File: src/rtl/divu_seq.sv
// Sequential unsigned divider: drives one restoring-division step per cycle
// for 32 cycles, with valid/ready handshakes on operands and results.

module divu_1iter (
    input  logic [31:0] remainder_in,
    input  logic [31:0] quotient_in,
    input  logic [31:0] dividend_in,
    input  logic [31:0] divisor,
    output logic [31:0] remainder_out,
    output logic [31:0] quotient_out,
    output logic [31:0] dividend_out
);
    logic [32:0] shifted;
    logic        ge;

    // The extra top bit keeps the compare exact even if remainder_in[31] were set.
    assign shifted       = {remainder_in, dividend_in[31]};
    assign ge            = (shifted >= {1'b0, divisor});
    assign remainder_out = ge ? (shifted[31:0] - divisor) : shifted[31:0];
    assign quotient_out  = (quotient_in << 1) | {31'b0, ge};
    assign dividend_out  = dividend_in << 1;
endmodule

module divu_seq #(
    parameter int WIDTH = 32
) (
    input  logic             clk,
    input  logic             rst,
    input  logic             in_valid,
    output logic             in_ready,
    input  logic [WIDTH-1:0] dividend,
    input  logic [WIDTH-1:0] divisor,
    output logic             out_valid,
    input  logic             out_ready,
    output logic [WIDTH-1:0] quotient,
    output logic [WIDTH-1:0] remainder,
    output logic             busy
);
    localparam int CNT_W = $clog2(WIDTH);
    localparam logic [CNT_W-1:0] LAST = CNT_W'(WIDTH - 1);

    typedef enum logic [1:0] {IDLE, BUSY, DONE} state_t;

    state_t           state, next_state;
    logic [WIDTH-1:0] rem_r, quo_r, div_r, dvs_r;
    logic [WIDTH-1:0] rem_nx, quo_nx, div_nx;
    logic [CNT_W-1:0] cnt;

    divu_1iter u_step (
        .remainder_in  (rem_r),
        .quotient_in   (quo_r),
        .dividend_in   (div_r),
        .divisor       (dvs_r),
        .remainder_out (rem_nx),
        .quotient_out  (quo_nx),
        .dividend_out  (div_nx)
    );

    always_comb begin
        next_state = state;
        in_ready   = (state == IDLE) && !rst;
        out_valid  = (state == DONE);
        busy       = (state == BUSY);
        case (state)
            IDLE: if (in_valid && in_ready)
                      next_state = (divisor != '0) ? BUSY : DONE;
            BUSY: if (cnt == LAST) next_state = DONE;
            DONE: if (out_ready) next_state = IDLE;
            default: next_state = IDLE;
        endcase
    end

    always_ff @(posedge clk) begin
        if (rst) begin
            state <= IDLE;
            rem_r <= '0;
            quo_r <= '0;
            div_r <= '0;
            dvs_r <= '0;
            cnt   <= '0;
        end else begin
            state <= next_state;
            if (state == IDLE && in_valid) begin
                div_r <= dividend;
                dvs_r <= divisor;
                cnt   <= '0;
                // Zero divisor follows the RISC-V DIVU/REMU result convention.
                if (divisor != '0) begin
                    rem_r <= '0;
                    quo_r <= '0;
                end else begin
                    rem_r <= dividend;
                    quo_r <= '1;
                end
            end else if (state == BUSY) begin
                rem_r <= rem_nx;
                quo_r <= quo_nx;
                div_r <= div_nx;
                cnt   <= cnt + 1'b1;
            end
        end
    end

    assign quotient  = quo_r;
    assign remainder = rem_r;
endmodule
File: config.mk
export PLATFORM = ihp-sg13g2
export DESIGN_NAME = divu_seq
export DESIGN_NICKNAME = d
export VERILOG_FILES = /design/src/rtl/divu_seq.sv
export SDC_FILE = /design/constraint.sdc
export NUM_CORES = 1
export LEC_CHECK = 0
export BUFFER_PORTS_ARGS = -buffer_cell sg13g2_buf_4
export CELL_PAD_IN_SITES_DETAIL_PLACEMENT = 0
export CELL_PAD_IN_SITES_GLOBAL_PLACEMENT = 1
export CORE_MARGIN = 17
export CORE_UTILIZATION = 50
export CTS_BUF_LIST = sg13g2_buf_2
export CTS_CLUSTER_DIAMETER = 80
export DETAILED_ROUTE_END_ITERATION = 12
export PLACE_DENSITY_LB_ADDON = 0.1
export SYNTH_ARGS = -nofsm -noshare
export SYNTH_HDL_FRONTEND = slang
export SYNTH_SLANG_ARGS = --single-unit
File: constraint.sdc
create_clock -name clk -period 5.9 [get_ports clk]
set_clock_uncertainty 0.1 [all_clocks]
set_input_delay 1.18 -clock clk [delete_from_list [all_inputs] [get_ports clk]]
set_output_delay 1.18 -clock clk [all_outputs]
set_load 0.005 [all_outputs]
Word-level counts from Yosys, hierarchy flattened --
Index checks and enable logic that the tools add are counted.
Cells by class: add/sub/neg operators 2, magnitude comparators 1, equality and inequality tests 6, mux-type cells 14, bitwise logic cells 1, reductions and logical operators 9
Operators by type and width (count):
- 2-to-1 mux 32 bit | 9
- greater-or-equal comparator 33 x 32 -> 1 bit | 1
- bitwise OR 32 x 1 -> 32 bit | 1
- nonzero test 32 bit | 1
- subtractor 32 bit | 1
- 2-to-1 mux 2 bit | 4
- one-hot mux 2 bit (3 select lines) | 1
- adder 5 x 1 -> 5 bit, second input constant | 1
- equality test 5 bit, second input constant | 1
- inequality test 2 x 1 -> 1 bit, second input constant | 2
- logical AND 1 bit | 3
- AND reduction 3 bit | 1
- equality test 2 x 1 -> 1 bit, second input constant | 1
- equality test 2 bit, second input constant | 1
- zero test 2 bit | 1
- inequality test 2 bit, second input constant | 1
- nonzero test 2 bit | 1
- OR reduction 2 bit | 1
- zero test 1 bit | 1
Word-level totals: flip-flop bits (word level) 135, logic and storage cells 39

Longest topological paths before layout --
Gate-level depths: netlist of the first run.
depth after elaboration 5, gate-level depth with buffers 17, depth with buffers taken out 12

By module --
A second synthesis of the first run with hierarchy kept.
Second synthesis, totals: cells, all modules 1061, area total of the unflattened synthesis 15981.7 µm²
Modules (own cells, without submodules):
- divu_seq | instances 1, cells each 663, area each 12129.9 µm², seq. area each 6613.5 µm²
- divu_1iter | instances 1, cells each 398, area each 3851.8 µm², seq. area each 0.0 µm²

Worst setup path after synthesis of the first run --
No wires, ideal clock.
path type input to output, from input port rst, to output port in_ready, data arrival time 1.466 ns, slack 3.154 ns, stages 3, cells stage by stage buf_4 -> buf_1 -> nor3_1
Between the ends: cells in the longest elaborated chain, start to end 2
RTL lines:
- start: declaration | RTL line 28 | input logic rst,
- zero test 1 bit | RTL line 61 | in_ready = (state == IDLE) && !rst;
- logical AND 1 bit | RTL line 61
- end: declaration | RTL line 30 | output logic in_ready,
Every way passes these cells.

Final worst setup path of the first run --
from register rem_r[0], in the netlist remainder[0], to register rem_r[25], in the netlist remainder[25]
Between the ends: cells in the longest elaborated chain, start to end 4
RTL lines:
- start: declaration | RTL line 45 | logic [WIDTH-1:0] rem_r, quo_r, div_r, dvs_r;
- start signal: assignment | RTL line 92 | rem_r <= dividend;
- start signal: assignment | RTL line 96 | rem_r <= rem_nx;
- subtractor 32 bit / greater-or-equal comparator 33 x 32 -> 1 bit (equally long branches) | RTL line 19, 18
- 2-to-1 mux 32 bit (*) | RTL line 19 | assign remainder_out = ge ? (shifted[31:0] - divisor) : shifted[31:0];
- 2-to-1 mux 32 bit (*) | RTL line 95 | end else if (state == BUSY) begin
- 2-to-1 mux 32 bit (*) | RTL line 83 | if (state == IDLE && in_valid) begin
Mark *: on every way between the ends. The rest lies on a longest branch, timed or not. The select of a mux whose other input is x is not followed. A chain may end at the register's enable or synchronous reset.

==> metrics.md, run 1 <==
| Metric | Value |
|---|---|
| Final Critical Period | 2.95 ns |
| FF-to-FF path depth | 13 |
| HP Start | div_r[30] |
| Post-CTS Repair Setup Buffers | 0 |
| Syn Inst Count | 1064 |
| Top post-synthesis cells by count | a21oi_1, nand2_1, dfrbpq_1 |
| PwrDens | 158 nW/um^2 |
| FF-to-FF setup slack | 2.95 ns |
| Hold worst-path end | div_r[30] |
| Initial antenna violation count | 0 |
| Synth Warn # | 1 |
| FMAX | 339 MHz |
| Status | finished, violations left |
| Period utilization | 49.9% |
| Site row count | 45 |
| Leakage | 773 nW |
| Top post-synthesis cells by area | dfrbpq_1, a21oi_1, nand2_1 |
| Slowest stage delay, CP | 0.38 ns |
| Non-Filler Instances | 1373 |
| Max-fanout violation count | 1 |
| Hold path cells | 2 |
| Post-synthesis sequential area ratio | 43.2% |
| WL per Instance | 25.1 um |
| Die X | 209 um |
| Top-count cell post-synth | a21oi_1 |
| Count of final setup violators | 0 |
| Top cell type's share of synthesized area | 43.2% |
| Mapped Area | 15300 um^2 |
| CTS max path bufs | 3 |
| Reg2Reg Launch Point | remainder[0] |
| DP Area | 18000 um^2 |
| Worst Path Required | 6.12 ns |
| Hold_buf cts | 0 |
| CTS root buffer | buf_2 |
| R2r endpoint | remainder[25] |
| Design Area, Final | 18400 um^2 |
| Clock sink count | 135 |
| Crit end category | flip-flop |
| Routed WL | 34.4 mm |
| Seq cells post-synth | 135 |
| DR iter-0 viols | 442 |
| Endpoints failing hold | 0 |
| Vias in the first global route | 8374 |
| Core ar. | 29700 um^2 |
| Crit path from | remainder[0] |
| Critical Path Start Type | flip-flop |
| Number of antenna diodes | 0 |
| Slowest CP cell | a221oi_1 |
| Slew Limit Headroom | 83.5% |
| Worst Hold Class | reg2reg |
| Clock Latency Late Sink | 0.44 ns |
| Type of the worst setup path | reg2reg |
| Distinct cell type count after synthesis | 40 |
| CP arrival | 3.16 ns |
| Die Area | 43700 um^2 |
| Share of layout cells above drive strength 1 | 14.3% |
| Total Power | 2.92 mW |
| # resized after CTS | 0 |
| CTS tree | done |
| Well-tap cell count | 0 |
| Peak VDD IR | 3610 uV |
| Worst-path clk slew | 0.06 ns |
| Crit-path max FO | 7 |
| Setup TNS Final | 0 ns |
| Crit path buf inv count | 1 |
| Initial Utilization | 51.6% |
| PortBufs | 134 |
| Via Count | 8096 |
| Cell taking the most area after synthesis | dfrbpq_1 |
| Mapped Avg Cell Area | 14.4 um^2 |
| Slew of the pin with the lowest slew margin | 0.414 ns |
| Max-Cap Viols | 0 |
| Chip Height | 209 um |
| First-pass GRT wire length | 54.0 mm |
| Most used DFF post-synth | dfrbpq_1 |
| Post-DRT Antenna Nets | 0 |
| DR DRC count | 0 |
| NumNets Final | 1436 |
| Depth of the CTS H-tree | 5 |
| DR pass1 iterations | 4 |
| CP cell instances | nor2b_1 -> o21ai_1 -> a221oi_1 -> o21ai_1 -> a21oi_2 -> a21oi_2 -> a21oi_2 -> or4_1 -> and2_1 -> buf_1 -> nand4_1 -> and4_2 -> or3_1 |
| Largest net degree at the start of global routing | 17 |
| RSZ-0062 raised after global routing | no |
| Global placer's final weighted congestion | 0.531 |
| Grt ovf | 0 |
| CP top delay family | compound AO/OA/AOI/OAI gates |
| DP Cell Count | 1317 |
| Total track usage | 10.4% |
| Max-slew violation count | 0 |
| Post-DP HPWL | 27.2 mm |
| Io pins | 135 |
| P&R area growth vs syn | 20.4% |
| Final core occ | 62.0% |
| Routed vias/inst | 5.90 |
| Failing checks | max-fanout violations |
| CP dominant cell by count | a21oi_2 |
| TritonCTS Buffers | 49 |
==> through the flow <==
| stage | hold slack (ns) | worst slack (ns) |
|---|---|---|
| after global placement | 0.188 | 2.68 |
| after detailed placement | 0.192 | 2.59 |
| after floorplan | 0.174 | 3.15 |
| after global routing | 0.228 | 2.73 |
| final | 0.206 | 2.95 |
| after CTS | 0.207 | 2.95 |
==> flip-flops by register name, indices dropped and copies added (netlist names) <==
name / flops
quotient: 32
dvs_r: 32
remainder: 32
div_r: 32
state: 2
cnt: 5
==> worst reg2reg max path: stages, from the launching register on <==
cell and delay, ns:
dfrbpq_1 0.25, nor2b_1 0.14, o21ai_1 0.14, a221oi_1 0.38, o21ai_1 0.22, a21oi_2 0.18
a21oi_2 0.16, a21oi_2 0.10, or4_1 0.23, and2_1 0.23, buf_1 0.22, nand4_1 0.19
and4_2 0.16, or3_1 0.14
==> cells in the final DEF (no fill, tap or decap), drive strengths merged <==
master	Yosys	routed
mux2	1	1
a221oi	31	31
nor2b	29	29
a21oi	163	163
xor2	12	12
xnor2	48	48
nand3b	4	4
inv	30	37
nor2	50	50
nand3	14	14
nor3	15	15
nand4	11	11
or3	3	3
and2	9	9
and3	3	3
or2	17	17
buf	101	270
and4	3	3
tiehi	1	135
nand2	157	157
a21o	4	4
o21ai	113	113
nand2b	45	45
a22oi	48	48
nor4	14	14
dfrbpq	135	135
or4	2	2
==> power breakdown <==
part	internal [mW]	switching (mW)
Clock	0.167	0.236
Sequential	1.41	0.0965
Combinational	0.443	0.571
==> cells by family (layout without fill, tap and decap cells) <==
logic type | Yosys count | after routing | synth area share [%]
other | 1 | 135 | 0.0474
XOR/XNOR | 60 | 60 | 5.69
AND/OR/NAND/NOR | 376 | 376 | 20.8
multiplexers | 1 | 1 | 0.118
flip-flops | 135 | 135 | 43.2
AO/OA/AOI/OAI | 359 | 359 | 23.1
buffers and inverters | 132 | 307 | 7.04
==> how the worst max path moves through the flow <==
stage,endpoint,slack (ns),cells past startpoint
4_1_cts,remainder[25],2.95,13
6_report,remainder[25],2.95,13
5_1_grt,remainder[25],2.73,13
3_3_place_gp,quotient[24],2.68,10
2_1_floorplan,in_ready,3.15,3
3_5_place_dp,quotient[3],2.59,10
==> cell type report <==
| class | count | area [um^2] |
|---|---|---|
| repair buffers | 221 | 2580 |
| flip-flops and latches | 135 | 6610 |
| inverters | 30 | 165 |
| multi-input cells | 796 | 7620 |
| fillers | 1698 | 11300 |
| clock buffers | 49 | 445 |
| tie cells | 135 | 980 |
| clock inverters | 7 | 38.1 |
==> metal layers <==
layer	routed length (um)	up-vias	share of wire, %	GRT usage [%]
Metal2	17900	3692	52	25.5
Metal3	15700	137	46	17.0
Metal4	802	2	2.3	0.100
Metal1	-	4265	-	-
Metal5	3	-	0.0087	0
Note: power is estimated with default switching activity, not from simulation.
==> inputs of run 2 (changes only) <==
- ABC_AREA: default -> 1
- CORE_UTILIZATION: 50 -> 41
- clock period: 5.9 -> 2.59 ns (I/O delays scaled with it)
==> run 2 against run 1 <==
  * The flow finishes with violations (max-fanout violations, negative setup slack)
  * Synthesized area is 7.3% lower
  * First-iteration DRC count fell by 36%
  * Sequential share of layout area is 1.2 points lower
==> metrics.md, run 2 <==
| Metric | Value |
|---|---|
| Post-DRT Antenna Nets | 0 (unchanged) |
| CTS root buffer | buf_2 |
| Max-slew violation count | 0 (unchanged) |
| Total track usage | 9.18% (-1.2 points) |
| Worst Path Required | 2.80 ns (-3.32 ns) |
| Vias in the first global route | 8355 (-0.23%) |
| Most used DFF post-synth | dfrbpq_1 |
| NumNets Final | 1528 (+6.4%) |
| Slowest stage delay, CP | 0.20 ns (-0.18 ns) |
| Largest net degree at the start of global routing | 17 (unchanged) |
| Depth of the CTS H-tree | 5 (unchanged) |
| CTS tree | done |
| Crit path from | dvs_r[2] |
| Leakage | 1010 nW (+30%) |
| Chip Height | 220 um (+5.3%) |
| CP dominant cell by count | buf_1 |
| Share of layout cells above drive strength 1 | 18.6% (+4.4 points) |
| Top post-synthesis cells by count | a21oi_1, o21ai_1, dfrbpq_1 |
| Routed WL | 33.6 mm (-2.3%) |
| Max-Cap Viols | 0 (unchanged) |
| Seq cells post-synth | 135 (unchanged) |
| FF-to-FF setup slack | -0.34 ns (-3.30 ns) |
| Worst-path clk slew | 0.06 ns (about the same) |
| WL per Instance | 23.0 um (-8.4%) |
| Global placer's final weighted congestion | 0.526 (-0.90%) |
| Endpoints failing hold | 0 (unchanged) |
| Status | finished, violations left |
| Number of antenna diodes | 0 (unchanged) |
| DR iter-0 viols | 282 (-36%) |
| Hold path cells | 2 (unchanged) |
| FF-to-FF path depth | 35 (+22) |
| Placement Setup Slack | -0.176 ns (-2.76 ns) |
| Total Power | 9.59 mW (+230%) |
| Commonest cells after routing, fill and taps aside | buf_1, a21oi_1, o21ai_1 |
| PwrDens | 502 nW/um^2 (+220%) |
| Site row count | 48 (+6.7%) |
| Io pins | 135 (unchanged) |
| Distinct cell type count after synthesis | 28 (-30%) |
| RSZ-0062 raised after global routing | yes |
| Critical Path Start Type | flip-flop |
| Syn Inst Count | 984 (-7.5%) |
| Final core occ | 56.7% (-5.4 points) |
| Via Count | 7942 (-1.9%) |
| CP arrival | 3.14 ns (-0.02 ns) |
| Slowest CP cell | dfrbpq_2 |
| Failing checks | max-fanout violations, negative setup slack |
| Initial antenna violation count | 0 (unchanged) |
| Non-Filler Instances | 1465 (+6.7%) |
| First-pass GRT wire length | 52.2 mm (-3.4%) |
| Type of the worst setup path | reg2reg |
| R2r endpoint | remainder[6] |
| Initial Utilization | 42.1% (-9.4 points) |
| Most common cell after layout, fill and taps aside | buf_1 |
| Crit end category | flip-flop |
| Cell taking the most area after synthesis | dfrbpq_1 |
| FMAX | 341 MHz (+0.41%) |
| Count of final setup violators | 33 (+33) |
| Period utilization | 113% (+63 points) |
| PortBufs | 134 (unchanged) |
| P&R area growth vs syn | 34.4% |
| Top-count cell post-synth | a21oi_1 |
| Setup TNS Final | -5.10 ns (-5.10 ns) |
| Reg2Reg Launch Point | dvs_r[2] |
| Well-tap cell count | 0 (unchanged) |
| TritonCTS Buffers | 49 (unchanged) |
| DR DRC count | 0 (unchanged) |
| Crit-path max FO | 2 (-5) |
| Fillers | 1979 (+17%) |
| Mapped Avg Cell Area | 14.4 um^2 (+0.25%) |
| Clock sink count | 135 (unchanged) |
| Top cell type's share of synthesized area | 46.6% (+3.4 points) |
| DR pass1 iterations | 5 (+1) |
| Slew of the pin with the lowest slew margin | 0.269 ns (-0.144 ns) |
| Hold worst-path end | div_r[17] |
| Synth Warn # | 1 (unchanged) |
| Post-synthesis sequential area ratio | 46.6% (+3.4 points) |
| Die Area | 48500 um^2 (+11%) |
| Final Critical Period | 2.93 ns (-0.0120 ns) |
| Post-DP HPWL | 26.1 mm (-3.9%) |
| Die X | 220 um (+5.3%) |
| Clock Latency Late Sink | 0.43 ns (about the same) |
| Routed vias/inst | 5.42 (-8.1%) |
| Grt ovf | 0 (unchanged) |
| HP Start | rst |
| Slew Limit Headroom | 89.3% (+5.8 points) |
| Worst Setup Slack, final | -0.344 ns (-3.30 ns) |
| Max-fanout violation count | 1 (unchanged) |
| Mapped Area | 14200 um^2 (-7.3%) |
| CTS max path bufs | 3 (unchanged) |
| Top post-synthesis cells by area | dfrbpq_1, a21oi_1, o21ai_1 |
| Core ar. | 33700 um^2 (+13%) |
| Peak VDD IR | 8890 uV (+150%) |
| Worst Hold Class | in2reg |
| DP Cell Count | 1341 (+1.8%) |
-- run 2: changes by cell type in the layout (fill, tap and decap cells not counted), moves of 16 or more --
cell | previous run | this run
xnor2_1 | 48 | 16
nor2b_1 | 29 | 53
nor2_1 | 49 | 93
a22oi_1 | 48 | 2
o21ai_1 | 113 | 161
nand2b_1 | 43 | 20
buf_1 | 87 | 204
nand2_1 | 156 | 46
or2_1 | 16 | 0
inv_1 | 36 | 83
a21oi_2 | 3 | 24
nand2_2 | 1 | 35
-- run 2: repair_timing --
| action | 4_1_cts | 5_1_grt |
|---|---|---|
| pin swaps | 8 | 13 |
| endpoints found under the setup margin | 33 | 33 |
| hold buffers | 0 | 0 |
| setup buffers | 46 | 32 |
| hold endpoints to repair | 0 | 0 |
| gates resized for setup | 28 | 28 |
-- run 2: critical path: cells and delay by family, from the launching register on --
kind / cells / cell delay, ns
xor+xnor: 1 / 0.10
compound gates: 4 / 0.28
simple gates: 6 / 0.47
flops: 1 / 0.20
buf+inv: 24 / 1.66
-- run 2: worst max path at each step --
stage,end,slack (ns),cells past startpoint
4_1_cts,remainder[27],-0.15,35
5_1_grt,remainder[6],-0.58,35
3_3_place_gp,remainder[24],-0.12,37
3_5_place_dp,remainder[23],-0.18,35
6_report,remainder[6],-0.34,35
2_1_floorplan,remainder[28],0.009,37
-- run 2: per-stage QoR --
step / cell area, um^2 / hold slack (ns)
after global routing: 19100 / 0.0966
after CTS: 18800 / 0.140
after floorplan: 15200 / 0.177
after detailed placement: 17700 / 0.195
final: 19100 / 0.167
after global placement: 17700 / 0.191
-- run 2: cell type report --
cell class	instances	area [um^2]	area share (%)
clock buffer	49	445	2.33
clock inverter	7	38.1	0.200
inverter	79	439	2.30
multi-input combinational	701	6650	34.8
sequential	135	6620	34.7
tie	135	980	5.13
timing repair buffer	359	3930	20.6
-- run 2: where the power goes --
part           switching [mW]  internal (mW)
combinational            2.46           2.34
sequential              0.305           3.57
clock                   0.540          0.380
total                    3.31           6.28
-- run 2: kinds of logic after synthesis --
logic type             Yosys count  synth area share, %
XOR/XNOR                        26                 2.66
flip-flops                     135                 46.6
buffers and inverters          147                 7.69
AO/OA/AOI/OAI                  382                 25.6
AND/OR/NAND/NOR                293                 17.4
other                            1               0.0511
-- run 2: per-layer routing --
metal   routed length [um]  global-route usage [%]
Metal3               16200                    16.3
Metal4                 412                  0.0452
Metal5                   0                       0
Metal2               17000                    20.8
